==> src/rtl/bcd_countdown_timer.sv <==
`timescale 1ns/1ps
// HH:MM:SS BCD countdown timer with 1 Hz prescaler, load/start/pause/clear
// control, sanitised loading, optional auto-reload and a stretched alarm.
module bcd_countdown_timer #(
    parameter int unsigned TICK_DIV     = 50000000,
    parameter int unsigned ALARM_CYCLES = 8,
    parameter int unsigned AUTO_RELOAD  = 0
) (
    input  logic       clock,
    input  logic       reset,
    input  logic       load,
    input  logic       start,
    input  logic       pause,
    input  logic       clear,
    input  logic [3:0] setHour10,
    input  logic [3:0] setHour1,
    input  logic [3:0] setMinute10,
    input  logic [3:0] setMinute1,
    input  logic [3:0] setSecond10,
    input  logic [3:0] setSecond1,
    output logic [3:0] getHour10,
    output logic [3:0] getHour1,
    output logic [3:0] getMinute10,
    output logic [3:0] getMinute1,
    output logic [3:0] getSecond10,
    output logic [3:0] getSecond1,
    output logic       isZero,
    output logic       complete,
    output logic       alarm,
    output logic       running,
    output logic       paused
);

    localparam int unsigned PW = (TICK_DIV > 1) ? $clog2(TICK_DIV) : 1;
    localparam int unsigned AW = (ALARM_CYCLES > 1) ? $clog2(ALARM_CYCLES) : 1;
    localparam int unsigned CW = 24;

    localparam logic [PW-1:0] PRE_MAX    = PW'(TICK_DIV - 1);
    localparam logic [AW-1:0] ALARM_LOAD = AW'(ALARM_CYCLES - 1);
    localparam logic [CW-1:0] CNT_ONE    = 24'h00_00_01;

    localparam logic [1:0] S_IDLE  = 2'd0;
    localparam logic [1:0] S_RUN   = 2'd1;
    localparam logic [1:0] S_PAUSE = 2'd2;
    localparam logic [1:0] S_DONE  = 2'd3;

    // Count layout: {h10, h1, m10, m1, s10, s1}, one BCD nibble each.
    logic [1:0]    r_state;
    logic [PW-1:0] r_pre;
    logic [CW-1:0] r_cnt;
    logic [CW-1:0] r_shadow;
    logic          r_pend;
    logic          r_complete;
    logic          r_alarm;
    logic [AW-1:0] r_alarm_cnt;

    logic [1:0]    w_state_nx;
    logic [PW-1:0] w_pre_nx;
    logic [CW-1:0] w_cnt_nx;
    logic [CW-1:0] w_shadow_nx;
    logic          w_pend_nx;
    logic          w_complete_nx;
    logic          w_alarm_nx;
    logic [AW-1:0] w_alarm_cnt_nx;

    logic [CW-1:0] w_dec;
    logic [CW-1:0] w_load_val;
    logic          w_zero;
    logic          w_one;
    logic          w_tick;

    function automatic logic [3:0] sat_digit(input logic [3:0] d, input logic [3:0] lim);
        return (d > lim) ? lim : d;
    endfunction

    assign w_load_val = {sat_digit(setHour10, 4'd9),   sat_digit(setHour1, 4'd9),
                         sat_digit(setMinute10, 4'd5), sat_digit(setMinute1, 4'd9),
                         sat_digit(setSecond10, 4'd5), sat_digit(setSecond1, 4'd9)};

    assign w_zero = (r_cnt == '0);
    assign w_one  = (r_cnt == CNT_ONE);
    assign w_tick = (r_state == S_RUN) && (r_pre == PRE_MAX);

    // Borrow-chain decrement; only used when the count is nonzero.
    always_comb begin
        w_dec = r_cnt;
        if (r_cnt[3:0] != 4'd0) begin
            w_dec[3:0] = r_cnt[3:0] - 4'd1;
        end else begin
            w_dec[3:0] = 4'd9;
            if (r_cnt[7:4] != 4'd0) begin
                w_dec[7:4] = r_cnt[7:4] - 4'd1;
            end else begin
                w_dec[7:4] = 4'd5;
                if (r_cnt[11:8] != 4'd0) begin
                    w_dec[11:8] = r_cnt[11:8] - 4'd1;
                end else begin
                    w_dec[11:8] = 4'd9;
                    if (r_cnt[15:12] != 4'd0) begin
                        w_dec[15:12] = r_cnt[15:12] - 4'd1;
                    end else begin
                        w_dec[15:12] = 4'd5;
                        if (r_cnt[19:16] != 4'd0) begin
                            w_dec[19:16] = r_cnt[19:16] - 4'd1;
                        end else begin
                            w_dec[19:16] = 4'd9;
                            w_dec[23:20] = r_cnt[23:20] - 4'd1;
                        end
                    end
                end
            end
        end
    end

    // Next-state and datapath; control priority clear > load > pause > start.
    always_comb begin
        w_state_nx     = r_state;
        w_pre_nx       = r_pre;
        w_cnt_nx       = r_cnt;
        w_shadow_nx    = r_shadow;
        w_pend_nx      = 1'b0;
        w_complete_nx  = 1'b0;
        w_alarm_nx     = r_alarm;
        w_alarm_cnt_nx = r_alarm_cnt;

        // Expiry is flagged at the tick edge; complete and alarm follow one cycle later.
        if (clear) begin
            w_alarm_nx     = 1'b0;
            w_alarm_cnt_nx = '0;
        end else if (r_pend) begin
            w_complete_nx  = 1'b1;
            w_alarm_nx     = 1'b1;
            w_alarm_cnt_nx = ALARM_LOAD;
        end else if (r_alarm_cnt != '0) begin
            w_alarm_nx     = 1'b1;
            w_alarm_cnt_nx = r_alarm_cnt - AW'(1);
        end else begin
            w_alarm_nx     = 1'b0;
        end

        if (clear) begin
            w_state_nx = S_IDLE;
            w_pre_nx   = '0;
            w_cnt_nx   = '0;
        end else if (load && (r_state != S_RUN)) begin
            w_state_nx  = S_IDLE;
            w_pre_nx    = '0;
            w_cnt_nx    = w_load_val;
            w_shadow_nx = w_load_val;
        end else if (r_state == S_RUN) begin
            w_pre_nx = w_tick ? '0 : (r_pre + PW'(1));
            if (w_tick && w_one) begin
                w_pend_nx = 1'b1;
                if (AUTO_RELOAD != 0) begin
                    w_cnt_nx = r_shadow;
                end else begin
                    w_cnt_nx   = '0;
                    w_state_nx = S_DONE;
                end
            end else if (w_tick && !w_zero) begin
                w_cnt_nx = w_dec;
            end
            if (pause && (w_state_nx == S_RUN)) begin
                w_state_nx = S_PAUSE;
            end
        end else if (start && !w_zero) begin
            if (r_state != S_PAUSE) begin
                w_pre_nx = '0;
            end
            w_state_nx = S_RUN;
        end
    end

    always_ff @(posedge clock or negedge reset) begin
        if (!reset) begin
            r_state     <= S_IDLE;
            r_pre       <= '0;
            r_cnt       <= '0;
            r_shadow    <= '0;
            r_pend      <= 1'b0;
            r_complete  <= 1'b0;
            r_alarm     <= 1'b0;
            r_alarm_cnt <= '0;
        end else begin
            r_state     <= w_state_nx;
            r_pre       <= w_pre_nx;
            r_cnt       <= w_cnt_nx;
            r_shadow    <= w_shadow_nx;
            r_pend      <= w_pend_nx;
            r_complete  <= w_complete_nx;
            r_alarm     <= w_alarm_nx;
            r_alarm_cnt <= w_alarm_cnt_nx;
        end
    end

    assign getHour10   = r_cnt[23:20];
    assign getHour1    = r_cnt[19:16];
    assign getMinute10 = r_cnt[15:12];
    assign getMinute1  = r_cnt[11:8];
    assign getSecond10 = r_cnt[7:4];
    assign getSecond1  = r_cnt[3:0];
    assign isZero      = w_zero;
    assign complete    = r_complete;
    assign alarm       = r_alarm;
    assign running     = (r_state == S_RUN);
    assign paused      = (r_state == S_PAUSE);

endmodule

==> config.mk <==
export PLATFORM = asap7
export DESIGN_NAME = bcd_countdown_timer
export DESIGN_NICKNAME = d
export VERILOG_FILES = /design/src/rtl/bcd_countdown_timer.sv
export SDC_FILE = /design/constraint.sdc
export NUM_CORES = 1
export LEC_CHECK = 0
export BUFFER_PORTS_ARGS = -buffer_cell BUFx2_ASAP7_75t_R
export CORE_ASPECT_RATIO = 1.4
export CORE_MARGIN = 2
export CORE_UTILIZATION = 50
export CORNER = BC
export CTS_CLUSTER_SIZE = 20
export DETAILED_ROUTE_END_ITERATION = 6
export MAX_ROUTING_LAYER = M5
export PLACE_DENSITY_LB_ADDON = 0.12
export SYNTH_ARGS = -nofsm -noshare
export SYNTH_HDL_FRONTEND = slang
export SYNTH_SLANG_ARGS = --single-unit
==> constraint.sdc <==
# times in ps, capacitances in fF
create_clock -name clock -period 500 [get_ports clock]
set_clock_uncertainty 5 [all_clocks]
set_input_delay 50 -clock clock [delete_from_list [all_inputs] [get_ports clock]]
set_output_delay 50 -clock clock [all_outputs]
set_load 10 [all_outputs]
After elaboration in Yosys (flattened, before gate mapping)

Index checks and enable logic that the tools add are counted.

Add/subtract/negate cells: 8
Order comparisons: 6
Eq/ne operators: 12
Mux-type cells: 48
Reduce and logical (&&, ||, !) cells: 26

Operators by type and width:

| operator              | count |
|---|---|
| $mux 26               | 6 |
| $mux 24               | 5 |
| $mux 4                | 12 |
| $reduce_bool 4->1     | 8 |
| $add 26x1->26 const B | 1 |
| $eq 26x26->1 const B  | 1 |
| $eq 24x1->1 const B   | 1 |
| $logic_not 24->1      | 1 |
| $sub 4x1->4 const B   | 6 |
| $mux 20               | 1 |
| $ne 4x2->1 const B    | 5 |
| $mux 2                | 9 |
| $gt 4x4->1 const B    | 4 |
| $mux 16               | 1 |
| $mux 12               | 1 |
| $mux 1                | 9 |
| $mux 3                | 3 |
| $reduce_bool 3->1     | 3 |
| $gt 4x3->1 const B    | 2 |
| $mux 8                | 1 |
| $reduce_and 7->1      | 1 |
| $logic_and 1x1->1     | 6 |
| $reduce_and 6->1      | 1 |
| $reduce_and 5->1      | 1 |
| other kinds (9)       | 11 |

Flip-flop bits (word level): 58
Bits of input ports: 30
Output and inout bits: 29
Word-level logic and storage cells: 112

Longest topological paths before layout

Gate-level depths: netlist of run 1.

Depth in word-level cells: 13
Mapped depth: 9
Mapped depth without buffers: 7

Worst setup path after synthesis of run 1

Ideal clock, no wire load.

Path kind: register -> register
From: register r_pre[0]
To: register r_pre[25]
Library setup time: 14.5 ps
Arrival time: 265.9 ps
Data required time: 480.5 ps
Slack: 214.6 ps
Stages on the path, launching flop included: 9
Buffers on the path: 1
Period minus slack after synthesis: 285.4 ps
Cell sequence: DFFASRHQNx1 -> BUFx6f -> OR4x2 -> OR4x2 -> OR4x2 -> OR3x2 -> OR5x1 -> XNOR2x1 -> AND2x4

Longest elaborated chain between the ends: 6
Elaborated cells between the ends (all ways): 7
Those cells by class: 1 x add/sub; 1 x eq/ne; 4 x mux; 1 x reduce/logical

RTL lines:

| element                                                               | RTL line | source |
|---|---|---|
| from (decl)                                                           | 49       | `logic [PW-1:0] r_pre;` |
| from (signal assigned)                                                | 186      | `r_pre <= w_pre_nx;` |
| parallel branches: the longest is 2 deep, another holds $add 26x1->26 | n/a      |  |
| $mux 26 *                                                             | 151      | `w_pre_nx = w_tick ? '0 : (r_pre + PW'(1));` |
| $mux 26 *                                                             | 150      | `end else if (r_state == S_RUN) begin` |
| $mux 26 *                                                             | 145      | `end else if (load && (r_state != S_RUN)) begin` |
| $mux 26 *                                                             | 141      | `if (clear) begin` |

Every way passes the cells marked *.
A chain may end at the register's enable or synchronous reset.

Worst setup path in the final report of run 1

From: register r_pre[0]
To: register r_pre[23]

The elaborated chain is that of the path after synthesis.

==> results.tsv, run 1 <==
metric	value	unit
grt-ovfl-total	0	
n_antenna_cell	0	
cts_tree	done	
start_util	0.514	
clockRootBuffer	BUFx4	
portBuffers	58	
drc_errors	0	
first_pass_iters	4	
drive_gt1_frac	0.315	
dp_hpwl	878	µm
slew_headroom	0.302	
vias_per_cell	7.04	
grt_pass1_wl	1850	µm
clkSlewWorstSetupHoldPaths	17	ps
antenna_left	0	
wire_per_inst	1.99	µm
tightest_slew	223	ps
fp.dieArea	203	µm²
grt_usage	0.0897	
ctsHoldBuffers	0	
setup_viol	0	
synthDominantCellAreaShare	0.422	
yosysMostFrequentCell	DFFASRHQNx1	
yosys-top-cells-count	DFFASRHQNx1 (58), INVx1 (50), NAND2x1 (32)	
fmax	2970	MHz
wl	1160	µm
rsz0062_at_grt	false	
netlist_instances	378	
via_count	4105	
coreArea	101	µm²
cts_made_buffers	9	
ir_worst_vdd	0.00229	V
crit_path_start_kind	register	
clk_latency	46	ps
layout.nets	520	
cts_setup_buffers	0	
dr.first_iter.drc_count	168	
syn_area_per_cell	0.138	µm²
final_hold_viol_count	0	
status	finished clean	
cts.sinks	58	
end_kind	register	
fin_util	0.610	
critPathMaxFanout	26	
synth-main-ff-cell	DFFASRHQNx1	
finalMaxSlewViolations	0	
ioPinCount	59	
rows	44	
crit_required	535	ps
ys_seq_area_frac	0.422	
finalCritPeriodShare	0.674	
synth-async-reset-ratio	1.00	
synth_top_area_cell	DFFASRHQNx1	
grt_pass1_vias	3826	
cts.path.max_buffers	2	
syn_area	52.1	µm²
cap_viol_max_count	0	
hold_path_class	in -> reg	
fin_crit	337	ps
die_w	12.6	µm
synth_area_leaders	DFFASRHQNx1 (42%), NAND2x1 (5.4%), OA21x2 (4.9%)	
fill_cells	588	
leakage	29.2	nW
cts_max_level	3	
ys_warn_count	1	
fin_tns_setup	0	ps
syn2layout_area_growth	18.8	%
ys_seq_elements	58	
critical_path_class	reg -> reg	
ys_types	40	
power.density	8760	nW/µm²
place.gp.congestion	0.670	
die_h	16.1	µm
crit_arrival	372	ps
cts-resized-gates	0	
grt_max_degree	59	
==> area by class of cell <==
cell class | count | area [µm²] | share of cell area
clock buffer | 11 | 1.39 | 0.0224
multi-input combinational | 254 | 26.5 | 0.428
tie | 58 | 2.54 | 0.0410
timing repair buffer | 59 | 4.32 | 0.0697
inverter | 50 | 2.19 | 0.0353
tap | 88 | 2.57 | 0.0415
sequential | 58 | 22.0 | 0.355
clock inverter | 5 | 0.423 | 0.00683
==> worst max-delay path, stage by stage, from the launching register on <==
cell and delay [ps]:
DFFASRHQNx1 60, OR4x2 42, OR4x2 38, OR4x1 36, OR2x2 25, AO21x1 63
OA211x2 57
==> cell families after synthesis <==
family	synth area share
AND/OR/NAND/NOR	0.250
AO/OA/AOI/OAI	0.239
buffers and inverters	0.0688
flip-flops	0.422
XOR/XNOR	0.0190
other	0.000840
==> metal layers <==
| metal | GRT usage | up-vias | routed length [µm] |
|---|---|---|---|
| M7 | - | - | 0 |
| M6 | - | 0 | 0 |
| M5 | 0.0320 | 0 | 65 |
| M4 | 0.0196 | 54 | 101 |
| M3 | 0.144 | 286 | 596 |
| M2 | 0.139 | 2253 | 399 |
| M1 | - | 1512 | - |
==> path summary, 6_finish.rpt <==
kind | from | to | slack [ps] | cells after the start
min in group asynchronous | reset | r_cnt[7]$_DFFE_PN0P_ | 27 | 1
hold reg to reg | r_cnt[19]$_DFFE_PN0P_ | r_cnt[19]$_DFFE_PN0P_ | 36 | 1
hold / removal | clear | r_alarm_cnt[2]$_DFFE_PN0P_ | 15 | 2
setup / recovery | r_pre[0]$_DFFE_PN0P_ | r_pre[23]$_DFFE_PN0P_ | 163 | 6
setup reg to reg | r_pre[0]$_DFFE_PN0P_ | r_pre[23]$_DFFE_PN0P_ | 163 | 6
max in group asynchronous | reset | r_cnt[17]$_DFFE_PN0P_ | 404 | 1
==> cell usage in the layout (no fill, tap or decap), types with 10 or more instances in the layout <==
cell,Yosys,routed
AO21x1,24,24
DFFASRHQNx1,58,58
OR3x1,12,12
NAND2x1,32,32
OA21x2,25,25
BUFx2,10,58
TIEHIx1,1,58
INVx1,50,50
AND2x2,11,11
OAI21x1,11,11
OR4x1,10,10
AOI21x1,12,12
AND3x1,28,28
==> state kept, by name (all words and copies together) (netlist names) <==
| signal | count |
|---|---|
| complete | 1 |
| r_pre | 26 |
| r_cnt | 24 |
| alarm | 1 |
| r_state | 2 |
| r_pend | 1 |
| r_alarm_cnt | 3 |
==> power breakdown <==
part | leakage (nW) | switching, W | total (W) | internal, W
Clock | 1.45 | 0.0000732 | 0.000149 | 0.0000757
Sequential | 6.06 | 0.0000259 | 0.000166 | 0.000140
Combinational | 21.6 | 0.000143 | 0.000228 | 0.0000843
Total | 29.2 | 0.000242 | 0.000542 | 0.000300
==> through the flow <==
| stage | cell area (µm²) | worst slack (ps) | hold WS [ps] | cells | total power [W] |
|---|---|---|---|---|---|
| global placement | 60.1 | 169 | 35.9 | 567 | 0.000395 |
| detailed placement | 60.1 | 168 | 35.7 | 567 | 0.000397 |
| floorplan | 54.6 | 215 | 28.1 | 435 | 0.000356 |
| global route | 61.9 | 156 | 12.9 | 583 | 0.000560 |
| CTS | 61.9 | 164 | 13.3 | 583 | 0.000544 |
| finish | 61.9 | 163 | 14.9 | 583 | 0.000542 |
No activity file was read; power rests on OpenSTA's default activity.
==> run 2, diff against run 1 <==
- clock period: 500 -> 330 ps (I/O delays scaled with it)
==> run 2 against run 1 <==
Net effect:
- sequential share of layout area is 0.56 points lower
- final area increased by 1.6%
- global-route usage about the same
- highest routed layer unchanged
- sequential power grew 51%
- via count shrank 1.3%
- register-to-register slack worse by 140 ps
- critical path depth increased by 1
- core utilization rose by 0.98 points
==> results.tsv, run 2 (synthesis gave the netlist of run 1 again) <==
metric	value	unit	change
max_stage_delay	53	ps	-10 ps
critPathMaxFanout	13		-50%
first_pass_iters	4		unchanged
cts_max_level	3		unchanged
rows	44		unchanged
grt_pass1_wl	1840	µm	-0.32%
tightest_slew	200	ps	-23.2 ps
start_util	0.514		unchanged
setup_viol	0		unchanged
fin_tns_setup	0	ps	unchanged
grt_pass1_vias	3727		-2.6%
leakage	30.1	nW	+3.2%
vias_per_cell	6.87		-2.5%
cts-resized-gates	0		unchanged
crit_arrival	337	ps	-35 ps
crit_path_start_kind	register		
reg.largest.list	r_pre: 26 flops, r_cnt: 24 flops, r_alarm_cnt: 3 flops		
grt-ovfl-total	0		unchanged
drive_gt1_frac	0.325		+0.00955
cts.sinks	58		unchanged
finalMaxSlewViolations	0		unchanged
wl_m2	397	µm	-0.50%
hold_path_class	in -> reg		
finalCritPeriodShare	0.937		+0.263
fin_area	62.9	µm²	+1.6%
die_w	12.6	µm	unchanged
cts_tree	done		
layout.nets	528		+1.5%
setup_slack	20.8	ps	-142 ps
r2r_start	r_pre[1]$_DFFE_PN0P_		
die_h	16.1	µm	unchanged
dp_slack	28.8	ps	-139 ps
m3_length	620	µm	+4.0%
critPathLaunch	r_pre[1]$_DFFE_PN0P_		
antenna_left	0		unchanged
wire_per_inst	1.95	µm	-2.0%
fin_util	0.620		+0.00978
cp_cell_sequence	OR4x2 -> OR4x2 -> OR4x1 -> OA31x2 -> AO221x1 -> NAND2x1 -> OA21x2		
cp_top_family	simple AND/OR/NAND/NOR gates		
slowest_stage	DFFASRHQNx1		
drc_errors	0		unchanged
critical_path_class	reg -> reg		
cap_viol_max_count	0		unchanged
clockRootBuffer	BUFx4		
coreArea	101	µm²	unchanged
wl	1150	µm	-0.86%
final_cell_mix	BUFx2 (61), DFFASRHQNx1 (58), TIEHIx1 (58)		
grt_usage	0.0897		about the same
rsz0062_at_grt	false		
end_kind	register		
crit_required	357	ps	-178 ps
clkSlewWorstSetupHoldPaths	15	ps	-2 ps
final_hold_viol_count	0		unchanged
n_antenna_cell	0		unchanged
via_count	4051		-1.3%
fin_crit	309	ps	-27.6 ps
largest_reg_flops	26		unchanged
dp_hpwl	894	µm	+1.8%
portBuffers	58		unchanged
cts.path.max_buffers	2		unchanged
clk_latency	46	ps	about the same
fp.dieArea	203	µm²	unchanged
cts_made_buffers	9		unchanged
largest-register	r_pre		
power.density	13600	nW/µm²	+55%
place.gp.congestion	0.684		+2.1%
ir_worst_vdd	0.00364	V	+59%
slew_headroom	0.375		+0.0724
dr.first_iter.drc_count	140		-17%
final_common_cell	BUFx2		
path_buf_inv	0		unchanged
crit_top_cell	OR4x2		
syn2layout_area_growth	20.7	%	
dpl_cell_area	60.6	µm²	+0.83%
status	finished clean		
fmax	3230	MHz	+8.9%
hold_start	setHour1[3]		
grt_max_degree	59		unchanged
dr_wl_m4	83	µm	-18%
ioPinCount	59		unchanged
==> run 2: cell count changes in the layout (fill, tap and decap cells not counted), sizes merged <==
cell and delta:
BUF +12, INV -5
==> run 2: path summary, 6_finish.rpt <==
check                                              to  slack [ps]  cells past startpoint
worst max register to register  r_cnt[18]$_DFFE_PN0P_          21                      7
worst max-delay path            r_cnt[18]$_DFFE_PN0P_          21                      7
worst min-delay path            r_cnt[19]$_DFFE_PN0P_           1                      3
min in group asynchronous        r_cnt[7]$_DFFE_PN0P_          14                      1
max in group asynchronous       r_pre[19]$_DFFE_PN0P_         261                      1
worst min register to register  r_cnt[11]$_DFFE_PN0P_          37                      1
==> run 2: layout make-up <==
class	count	area (µm²)
clock buffers	15	2.08
fillers	592	38.5
inverters	50	2.19
multi-input cells	254	26.5
flip-flops and latches	58	22.0
well taps	88	2.57
tie cells	58	2.54
repair buffers	67	5.03
==> run 2: through the flow <==
stage / hold WS (ps) / total power [W] / std cells
after floorplan: 11.1 / 0.000539 / 435
after global placement: 35.8 / 0.000601 / 572
after detailed placement: 36.2 / 0.000603 / 572
after CTS: 0.196 / 0.000858 / 590
after global routing: 0.224 / 0.000881 / 590
final: 1.07 / 0.000854 / 590
==> run 2: tightest hold or removal path, cell delays in order <==
cell and delay [ps]:
BUFx2 14, AOI22x1 10, OAI22x1 7
==> run 2: per-layer routing <==
| layer | part of all wire | track usage | vias to the layer above |
|---|---|---|---|
| M4 | 0.072 | 0.0189 | 45 |
| M7 | 0 | - | - |
| M3 | 0.54 | 0.152 | 230 |
| M1 | - | - | 1527 |
| M6 | 0 | - | 0 |
| M2 | 0.34 | 0.136 | 2249 |
| M5 | 0.043 | 0.0255 | 0 |
==> run 2: what timing repair did <==
action | in CTS | in global routing
setup buffers | 0 | 0
hold buffers | 3 | 0
endpoints found under the hold margin | 4 | 0
==> run 2: report_power, final <==
group | leakage [nW] | total (W) | internal, W | switching (W)
logic | 22.3 | 0.000348 | 0.000130 | 0.000218
clock network | 1.75 | 0.000255 | 0.000159 | 0.0000957
registers | 6.06 | 0.000251 | 0.000212 | 0.0000385
==> run 3, diff against run 2 <==
- CORE_UTILIZATION: 50 -> 58
==> run 3 against run 2 <==
Net effect:
- sequential power barely moved
- die area is 10% lower
- critical path depth did not move
- critical endpoint is now r_cnt[16]$_DFFE_PN0P_
- largest cell class unchanged
- largest power group unchanged
==> results.tsv, run 3 (synthesis gave the netlist of run 1 again) <==
metric	value	unit	change
fp.dieArea	183	µm²	-10%
slew_headroom	0.409		+0.0340
rsz0062_at_grt	false		
syn2layout_area_growth	19.7	%	
finalMaxSlewViolations	0		unchanged
dr.first_iter.drc_count	132		-5.7%
coreArea	85.7	µm²	-15%
cts-resized-gates	0		unchanged
finalCritPeriodShare	0.918		-0.0184
vias_per_cell	6.98		+1.6%
clockRootBuffer	BUFx4		
dpl_cell_area	60.2	µm²	-0.53%
grt_pass1_wl	1780	µm	-3.5%
fill_cells	477		-19%
ir_worst_vdd	0.00310	V	-15%
first_pass_iters	5		+1
power.density	13200	nW/µm²	-3.1%
dp_slack	31.6	ps	+2.82 ps
cts_max_level	3		unchanged
fin_tns_setup	0	ps	unchanged
status	finished clean		
dr_wl_m4	97	µm	+17%
critical_path_class	reg -> reg		
grt_max_degree	59		unchanged
via_count	4061		+0.25%
dp_hpwl	846	µm	-5.4%
antenna_left	0		unchanged
wire_per_inst	1.89	µm	-3.4%
m3_length	594	µm	-4.2%
cts.path.max_buffers	2		unchanged
reg.largest.list	r_pre: 26 flops, r_cnt: 24 flops, r_alarm_cnt: 3 flops		
fmax	3300	MHz	+2.0%
layout.nets	528		unchanged
cts.sinks	58		unchanged
wl	1100	µm	-4.7%
clkSlewWorstSetupHoldPaths	14	ps	about the same
drc_errors	0		unchanged
n_antenna_cell	0		unchanged
final_common_cell	BUFx2		
crit_arrival	329	ps	-7 ps
largest_reg_flops	26		unchanged
drive_gt1_frac	0.325		unchanged
wl_m2	354	µm	-11%
die_w	12.0	µm	-4.9%
final_cell_mix	BUFx2 (63), DFFASRHQNx1 (58), TIEHIx1 (58)		
start_util	0.608		+0.0937
cap_viol_max_count	0		unchanged
largest-register	r_pre		
fin_area	62.4	µm²	-0.81%
critPathMaxFanout	13		unchanged
grt-ovfl-total	0		unchanged
cts_tree	done		
die_h	15.2	µm	-5.4%
crit_required	356	ps	about the same
grt_usage	0.0963		+0.00657
grt_pass1_vias	3715		-0.32%
setup_viol	0		unchanged
leakage	29.8	nW	-1.1%
ioPinCount	59		unchanged
cts_made_buffers	9		unchanged
rows	40		-9.1%
fin_crit	303	ps	-6.07 ps
place.gp.congestion	0.612		-11%
clk_latency	46	ps	about the same
highest_layer	M5		
final_hold_viol_count	0		unchanged
portBuffers	58		unchanged
hold_path_class	in -> reg		
setup_slack	26.9	ps	+6.07 ps
tightest_slew	189	ps	-10.9 ps
crit_path_start_kind	register		
end_kind	register		
run 3: power by group:
part | total (W) | internal, W | switching [W]
Clock | 0.000223 | 0.000131 | 0.0000927
Sequential | 0.000251 | 0.000212 | 0.0000384
Combinational | 0.000347 | 0.000130 | 0.000217
run 3: worst max-delay path: stages, from the launching register on:
cell and delay, ps:
DFFASRHQNx1 51, OR4x2 40, OR4x2 39, OR4x1 36
OA31x2 35, AO221x1 48, NAND2x1 15, OA21x2 17
run 3: final timing paths:
check	from	end	slack, ps	depth (start not counted)
min in group asynchronous	reset	r_cnt[19]$_DFFE_PN0P_	20	1
min reg2reg	r_cnt[11]$_DFFE_PN0P_	r_cnt[11]$_DFFE_PN0P_	37	1
max in group asynchronous	reset	r_pre[0]$_DFFE_PN0P_	264	1
max reg2reg	r_pre[1]$_DFFE_PN0P_	r_cnt[16]$_DFFE_PN0P_	27	7
max	r_pre[1]$_DFFE_PN0P_	r_cnt[16]$_DFFE_PN0P_	27	7
min	pause	r_state[0]$_DFFE_PN0P_	4	3
run 3: what timing repair did:
action | in CTS | in global routing
endpoints found under the setup margin | 0 | 0
setup buffers | 0 | 0
hold buffers | 3 | 1
hold endpoints to repair | 3 | 1
run 3: through the flow:
stage / hold WS, ps / util / total power (W) / instances
after floorplan: 11.1 / - / 0.000539 / 435
after CTS: 0.345 / 0.727 / 0.000823 / 581
after detailed placement: 36.2 / 0.703 / 0.000601 / 563
after global placement: 35.8 / 0.703 / 0.000599 / 563
final: 4.29 / 0.727 / 0.000821 / 582
after global routing: 2.08 / 0.727 / 0.000848 / 582
run 3: final cells by class:
cell class,count,area (µm²),share of cell area
Multi-Input combinational cell,254,26.5,0.425
Sequential cell,58,22.0,0.353
Timing Repair Buffer,67,5.02,0.0804
Tie cell,58,2.54,0.0407
Tap cell,80,2.33,0.0374
Inverter,50,2.19,0.0351
Clock buffer,14,1.75,0.0281
Clock inverter,1,0.0729,0.00117
run 3: routing by layer:
layer / vias up / GRT usage
M1: 1527 / -
M2: 2230 / 0.144
M3: 252 / 0.164
M4: 52 / 0.0217
M5: 0 / 0.0280
M6: 0 / -
M7: - / -
